===== src/rtl/uart_rx_if.sv =====
// Receive-side handshake bundle: held byte/valid with ack, plus one-cycle error pulses.
interface uart_rx_if;
    logic [7:0] data;
    logic       valid;
    logic       ack;
    logic       frame_error;
    logic       overrun;

    modport master (output data, output valid, output frame_error, output overrun, input ack);
    modport slave  (input data, input valid, input frame_error, input overrun, output ack);
endinterface


===== src/rtl/uart_rx.sv =====
// 8N1 UART receiver, LSB first, runtime bit period shared with the transmitter.
// Bytes are held on valid/ack; framing error and overrun are single-cycle pulses.
module uart_rx #(
    parameter int unsigned COUNTER_WIDTH = 24
) (
    input  logic                     clk,
    input  logic                     rst,
    input  logic                     uart_rx_in,
    input  logic [COUNTER_WIDTH-1:0] cycles_per_bit,
    uart_rx_if.master                bus
);

    typedef enum logic [1:0] {
        IDLE  = 2'd0,
        START = 2'd1,
        DATA  = 2'd2,
        STOP  = 2'd3
    } state_e;

    state_e                   state_q;
    logic                     sync1_q;
    logic                     sync2_q;
    logic                     rx_d_q;
    logic [COUNTER_WIDTH-1:0] cnt_q;
    logic [2:0]               idx_q;
    logic [7:0]               shift_q;
    logic [7:0]               data_q;
    logic                     valid_q;
    logic                     frame_error_q;
    logic                     overrun_q;

    logic                     rx_s;
    logic [COUNTER_WIDTH-1:0] half;

    assign rx_s = sync2_q;
    assign half = cycles_per_bit >> 1;

    always_ff @(posedge clk or posedge rst) begin
        if (rst) begin
            state_q       <= IDLE;
            sync1_q       <= 1'b1;
            sync2_q       <= 1'b1;
            rx_d_q        <= 1'b1;
            cnt_q         <= '0;
            idx_q         <= '0;
            shift_q       <= '0;
            data_q        <= '0;
            valid_q       <= 1'b0;
            frame_error_q <= 1'b0;
            overrun_q     <= 1'b0;
        end else begin
            sync1_q       <= uart_rx_in;
            sync2_q       <= sync1_q;
            rx_d_q        <= rx_s;
            frame_error_q <= 1'b0;
            overrun_q     <= 1'b0;

            // A good stop sample later in this block overrides this clear.
            if (bus.ack) begin
                valid_q <= 1'b0;
            end

            case (state_q)
                IDLE: begin
                    cnt_q <= '0;
                    idx_q <= '0;
                    if (rx_d_q && !rx_s) begin
                        state_q <= START;
                    end
                end
                START: begin
                    if (cnt_q == half) begin
                        cnt_q   <= '0;
                        idx_q   <= '0;
                        state_q <= rx_s ? IDLE : DATA;
                    end else begin
                        cnt_q <= cnt_q + COUNTER_WIDTH'(1);
                    end
                end
                DATA: begin
                    if (cnt_q >= cycles_per_bit) begin
                        cnt_q   <= '0;
                        shift_q <= {rx_s, shift_q[7:1]};
                        if (idx_q == 3'd7) begin
                            state_q <= STOP;
                        end else begin
                            idx_q <= idx_q + 3'd1;
                        end
                    end else begin
                        cnt_q <= cnt_q + COUNTER_WIDTH'(1);
                    end
                end
                STOP: begin
                    if (cnt_q >= cycles_per_bit) begin
                        cnt_q   <= '0;
                        state_q <= IDLE;
                        if (rx_s) begin
                            data_q  <= shift_q;
                            valid_q <= 1'b1;
                            if (valid_q && !bus.ack) begin
                                overrun_q <= 1'b1;
                            end
                        end else begin
                            frame_error_q <= 1'b1;
                        end
                    end else begin
                        cnt_q <= cnt_q + COUNTER_WIDTH'(1);
                    end
                end
                default: begin
                    state_q <= IDLE;
                    cnt_q   <= '0;
                end
            endcase
        end
    end

    assign bus.data        = data_q;
    assign bus.valid       = valid_q;
    assign bus.frame_error = frame_error_q;
    assign bus.overrun     = overrun_q;

endmodule


===== src/flat_wrapper.sv =====
// flat-port wrapper written by rule: the top's interface ports become plain ports
module uart_rx_flat 
#(
    parameter int unsigned COUNTER_WIDTH = 24
)
  (clk, rst, uart_rx_in, cycles_per_bit, bus_data, bus_valid, bus_frame_error, bus_overrun, bus_ack);
  uart_rx_if bus_i ();
  input  logic clk;
  input  logic rst;
  input  logic uart_rx_in;
  input  logic [COUNTER_WIDTH-1:0] cycles_per_bit;
  output wire logic [$bits(bus_i.data)-1:0] bus_data;
  output wire logic [$bits(bus_i.valid)-1:0] bus_valid;
  output wire logic [$bits(bus_i.frame_error)-1:0] bus_frame_error;
  output wire logic [$bits(bus_i.overrun)-1:0] bus_overrun;
  input wire logic [$bits(bus_i.ack)-1:0] bus_ack;
  assign bus_data = bus_i.data;
  assign bus_valid = bus_i.valid;
  assign bus_frame_error = bus_i.frame_error;
  assign bus_overrun = bus_i.overrun;
  assign bus_i.ack = bus_ack;
  uart_rx #(.COUNTER_WIDTH(COUNTER_WIDTH)) u_core (.clk(clk), .rst(rst), .uart_rx_in(uart_rx_in), .cycles_per_bit(cycles_per_bit), .bus(bus_i));
endmodule

===== config.mk =====
export PLATFORM = asap7
export DESIGN_NAME = uart_rx_flat
export DESIGN_NICKNAME = d
export VERILOG_FILES = /design/src/rtl/uart_rx_if.sv /design/src/rtl/uart_rx.sv /design/src/flat_wrapper.sv
export SDC_FILE = /design/constraint.sdc
export NUM_CORES = 1
export LEC_CHECK = 0
export BUFFER_PORTS_ARGS = -buffer_cell BUFx2_ASAP7_75t_R
export CAP_MARGIN = 20
export CELL_PAD_IN_SITES_DETAIL_PLACEMENT = 1
export CELL_PAD_IN_SITES_GLOBAL_PLACEMENT = 2
export CORE_ASPECT_RATIO = 0.7
export CORE_MARGIN = 1.5
export CORE_UTILIZATION = 44
export CORNER = TC
export CTS_CLUSTER_SIZE = 28
export DETAILED_ROUTE_END_ITERATION = 10
export GPL_ROUTABILITY_DRIVEN = 0
export GPL_TIMING_DRIVEN = 0
export PLACE_DENSITY_LB_ADDON = 0.05
export REMOVE_ABC_BUFFERS = 1
export SYNTH_ARGS = -nofsm -noshare
export SYNTH_HDL_FRONTEND = slang
export SYNTH_SLANG_ARGS = --single-unit

===== constraint.sdc =====
# times in ps, capacitances in fF
create_clock -name clk -period 700 [get_ports clk]
set_input_delay 70 -clock clk [delete_from_list [all_inputs] [get_ports clk]]
set_output_delay 70 -clock clk [all_outputs]
set_load 2 [all_outputs]

==> results of run 1 <==
## synth_stat cells (all sizes together) (2+ instances only)
| cell | instances |
|---|---|
| AO32 | 3 |
| XOR2 | 7 |
| AO21 | 5 |
| BUF | 33 |
| INV | 23 |
| AOI21 | 9 |
| OAI22 | 6 |
| NOR2 | 3 |
| OR4 | 15 |
| OA211 | 12 |
| OAI21 | 7 |
| AND5 | 2 |
| AOI22 | 11 |
| OA22 | 8 |
| AND2 | 9 |
| OR3 | 9 |
| MAJ | 5 |
| XNOR2 | 19 |
| AO22 | 4 |
| OR2 | 18 |
| DFFASRHQN | 51 |
| AOI211 | 2 |
| AO222 | 2 |
| OA21 | 12 |
| AND4 | 4 |
| NAND2 | 29 |
| AO221 | 2 |
| AND3 | 28 |
| OR5 | 7 |
## layer usage
layer	vias up	part of all wire (%)	global-route usage, %
M4	26	8.1	2.05
M7	-	0	0
M6	0	0	0
M3	185	41	11.7
M5	0	3.5	1.90
M1	1323	-	-
M2	2047	47	18.3
## report_power, final
part	internal (uW)	switching, uW
clock network	14.4	29.1
registers	63.9	4.80
logic	15.0	14.1
total	93.4	48.0
## final cells by class
| type | instances | share of cell area (%) |
|---|---|---|
| multi-input combinational | 242 | 49.3 |
| sequential | 51 | 34.7 |
| timing repair buffer | 39 | 5.55 |
| tie | 51 | 4.01 |
| tap | 64 | 3.35 |
| inverter | 23 | 1.83 |
| clock buffer | 5 | 0.917 |
| clock inverter | 2 | 0.288 |
## metrics by stage
stage | power (uW) | util, % | area (um^2)
floorplan | 90.7 | - | 50.0
global placement | 98.9 | 49.6 | 54.6
detailed placement | 99.7 | 49.9 | 55.0
CTS | 142 | 50.5 | 55.7
global route | 146 | 50.5 | 55.7
finish | 141 | 50.5 | 55.7
## cells by family after synthesis
family          count (synthesis)  synth area share [%]
simple gates                  126                  23.4
compound gates                 85                  21.5
buf+inv                        56                  6.98
flops                          51                  38.4
xor+xnor                       26                  8.29
fa+ha+maj                       5                  1.30
other cells                     1                0.0869
## sequential cells by signal (all words and copies together) (netlist names)
signal,count
u_core.shift_q,8
u_core.rx_d_q,1
u_core.sync1_q,1
u_core.bus.overrun,1
u_core.bus.valid,1
u_core.bus.frame_error,1
u_core.bus.data,8
u_core.rx_s,1
u_core.state_q,2
u_core.idx_q,3
u_core.cnt_q,24
## worst paths after layout
check	startpoint	to	slack, ps
max	u_core.cnt_q[6]	u_core.cnt_q[19]	222
min	uart_rx_in	u_core.sync1_q	7
max reg2reg	u_core.cnt_q[6]	u_core.cnt_q[19]	222
min reg2reg	u_core.sync1_q	u_core.rx_s	47
max in group asynchronous	rst	u_core.rx_d_q	582
min in group asynchronous	rst	u_core.bus.data[6]	28
==> metrics, run 1 <==
status completed; core box area around 110 um^2; Yosys cell types 38; crit-path max FO 25; Yosys top cell by area DFFASRHQNx1; Final #Nets ~440; die area ~190 um^2; WL M3 433 um; non-filler cells in the finished layout about 480; Slew @ Worst Pin between 150 and 200 ps; M2 WL between 400 and 500 um; ratio of cells with drive above 1 in the final layout between 30% and 40%; Routed Antenna Nets 0; Hold Path Class input pin to flop; number of global-route vias before repair ~3,300; Min Hold Slack 6.78 ps; Hold Buf Count CTS 0; Max Cap Viol 0; post-CTS sizing 0; RSZ-0062 raised after global routing false; Initial Util between 40% and 50%; vias 3,581; FILL cells 758; ranking of synthesized cells by area DFFASRHQNx1, XNOR2x2, NAND2x1, AND3x1, BUFx2; TritonCTS clock tree built; clock slew at reported path FFs 29 ps; delay-heaviest family, CP compound AO/OA/AOI/OAI gates; worst path cell trace XNOR2x2 > OR4x1 > OA211x2 > OA211x2 > OA211x2 > AO21x1 > OA211x2; Routed WL per cell 2.21 um; critical path depth in cells 7; Max Clock Freq between 2 and 2.5 GHz; Synthesis Warnings 1; Post-Syn Instances 350; clock root cell BUFx4; vias per inst 7.51; relative slew slack between 40 and 50%; Syn Area/Cell between 0.1 and 0.15 um^2; R2R cell count 7; cts bufs inserted 5; Synth top area share 38.4%; hold depth 1; worst path bufs/invs 0; multi-input logic area approximately 27 um^2; dpl ws around 230 ps; clock sinks just over 50; # H-tree levels 2; Die Span Y 11.9 um; count of final hold-check violations 0; arrival time worst endpoint 532 ps; row cnt 32; critical setup path kind flop to flop; fin crit share 68.3%; M4 routed WL about 85 um; Critical Path RT approximately 750 ps; Pre-antenna DRT Iters 3; Seq cells post-synth 51; largest net degree at the start of global routing 30; Area growth syn-to-layout 10.6%; n_diodes 0; starting DRC count in detailed routing around 100; area occupied by registers 19.3 um^2; Netlist Area Pre-Place ~50 um^2; Final TNS setup 0 ps; Clock Skew about 4.3 ps; I/O Pins 39; Max IR drop VDD roughly 0.86 mV; Final setup viols 0; I/O Buffers 38; slowest CP cell DFFASRHQNx1; routed wire length roughly 1.1 mm; Clk Latency, worst-skew pair slightly below 60 ps; global-route wire length before repair approximately 1.7 mm; DRC viols 0; worst setup margin about 220 ps; total placed cells including tap cells 470; Longest Clk Path Bufs 2; commonest cells after routing, fill and taps aside DFFASRHQNx1, TIEHIx1, BUFx2; register area share after synthesis a little under 40%; ys async rst share 100%; Period minus WS final 478 ps; final-report max-slew violation count 0; Critical Path Sink Type flop; Worst setup SP type flop; static leakage approximately 0.042 uW; Setup Buffers After CTS 0; Pwr Density 2540 nW/um^2; DP HPWL between 800 and 900 um; grt ovf 0; ys flop type DFFASRHQNx1; max incr delay on CP 97 ps; cell repeated most along the worst path OA211x2; Die W roughly 16 um; Global Route Usage Sum 6.89%
Note: power is estimated with default switching activity, not from simulation.
==> run 2: changes to the inputs <==
- CORE_UTILIZATION: 44 -> 41
- clock period: 700 -> 450 ps (I/O delays scaled with it)
==> metrics, run 2 (same netlist as run 1, synthesis figures left out) <==
busiest grt layer M2; M2 Use GR a little under a fifth; Worst Hold Launch bus_ack; fin crit share a little over nine tenths; TritonCTS clock tree built; Clk Latency, worst-skew pair ~60 ps; Critical Path RT a little under 500 ps; Final #Nets about 450; Routed WL per cell around 2.3 um; Hold Crit Endpoint u_core.bus.valid; Placed Area approximately 55 um^2; static leakage about 0.044 uW; vias about 3,700; Initial Util a little over two fifths; Final setup viols 0; M4 usage under 10%; n_diodes 0; relative slew slack 54.4%; Max Clock Freq 2.27 GHz; R2R cell count 7; RR Endpoint u_core.cnt_q[22]; crit path launch u_core.cnt_q[4]; post-layout util between 40% and 50%; Final TNS setup 0 ps; Period minus WS final between 400 and 500 ps; most flop-heavy register u_core.cnt_q; Routed Antenna Nets 0; RSZ-0062 raised after global routing false; Max IR drop VDD ~2.2 mV; Die W 16.2 um; routed wire length 1.12 mm; worst setup margin roughly 10 ps; Max Cap Viol 0; Pwr Density about 4000 nW/um^2; Longest Clk Path Bufs 2; number of global-route vias before repair about 3,300; M3 usage between 10% and 20%; Worst setup SP type flop; ratio of cells with drive above 1 in the final layout 36.8%; Min Hold Slack approximately 5.4 ps; clock power share 30.4%; Pre-antenna DRT Iters 3; R2R Path Start u_core.cnt_q[4]; grt ovf 0; hold depth 3; Die Span Y approximately 12 um; switching part of the total between 30% and 40%; largest net degree at the start of global routing 27; global-route wire length before repair between 1.5 and 2 mm; Slew @ Worst Pin 146 ps; commonest cells after routing, fill and taps aside DFFASRHQNx1, TIEHIx1, BUFx2; FF-to-FF setup slack slightly above 10 ps; Area growth syn-to-layout 12.6%; DP HPWL approximately 830 um; starting DRC count in detailed routing ~110; sequential power share 46.5%; Clock Skew roughly 5 ps; Int Pwr 148 uW; Global Route Usage Sum ~6.7%; Hold Path Class input pin to flop; final-report max-slew violation count 0; vias per inst around 7.5; dpl ws -19.5 ps; I/O Buffers 38; clock root cell BUFx4; max reg flops 24; critical setup path kind flop to flop; clock sinks 51; status completed; I/O Pins 39; arrival time worst endpoint around 480 ps; crit-path max FO 8; die area 199 um^2; Logic pwr share around 23%; core box area 118 um^2; cts bufs inserted 5; # H-tree levels 2; design area between 50 and 60 um^2; Net Switching approximately 76 uW; count of final hold-check violations 0; Critical Path Sink Type flop; row cnt 33; DRC viols 0; clock slew at reported path FFs about 31 ps
run 2: final cells by class:
class,instances,area [um^2]
flip-flops and latches,51,19.3
clock buffers,5,0.510
inverters,23,1.02
clock inverters,2,0.160
fillers,786,61.2
well taps,66,1.92
multi-input cells,242,27.5
tie cells,51,2.23
repair buffers,50,4.02
run 2: worst max path at each step:
stage / to / slack, ps / cells after the start
floorplan: u_core.cnt_q[22] / 24 / 7
global placement: u_core.cnt_q[19] / -16 / 7
detailed placement: u_core.cnt_q[19] / -20 / 7
CTS: u_core.cnt_q[22] / 2 / 7
global route: u_core.cnt_q[22] / 2 / 7
finish: u_core.cnt_q[22] / 10 / 7
run 2: metrics by stage:
step           cells  power [uW]
2_1_floorplan    367         141
3_5_place_dp     472         155
5_1_grt          490         231
3_3_place_gp     471         154
6_report         490         224
4_1_cts          488         224
run 2: power by group through the flow:
| stage | combinational (uW) | sequential [uW] | clock (uW) |
|---|---|---|---|
| after floorplan | 32.3 | 109 | 0 |
| after CTS | 49.2 | 105 | 69.4 |
| final | 51.8 | 104 | 68.0 |
| after global placement | 43.9 | 110 | 0 |
| after detailed placement | 45.1 | 110 | 0 |
| after global routing | 54.3 | 105 | 72.4 |
run 2: repair_timing:
item | 4_1_cts | 5_1_grt
resized for setup | 1 | 2
hold buffers | 2 | 0
setup endpoints to repair | 3 | 3
hold endpoints to repair | 1 | 0
pin swaps | 0 | 0
setup buffers | 7 | 2
run 2: critical path, cell delays in order, from the launching register on:
cell         delay [ps]
DFFASRHQNx1          81
OR5x1                70
OR4x2                64
OR5x2                75
OR3x1                43
OR2x2                33
XOR2x2               37
AND2x4               18
run 2: routing by layer:
| metal | part of all wire [%] | wire length, um |
|---|---|---|
| M7 | 0 | 0 |
| M3 | 43 | 482 |
| M5 | 2.1 | 24 |
| M4 | 6.7 | 75 |
| M6 | 0 | 0 |
| M2 | 48 | 537 |
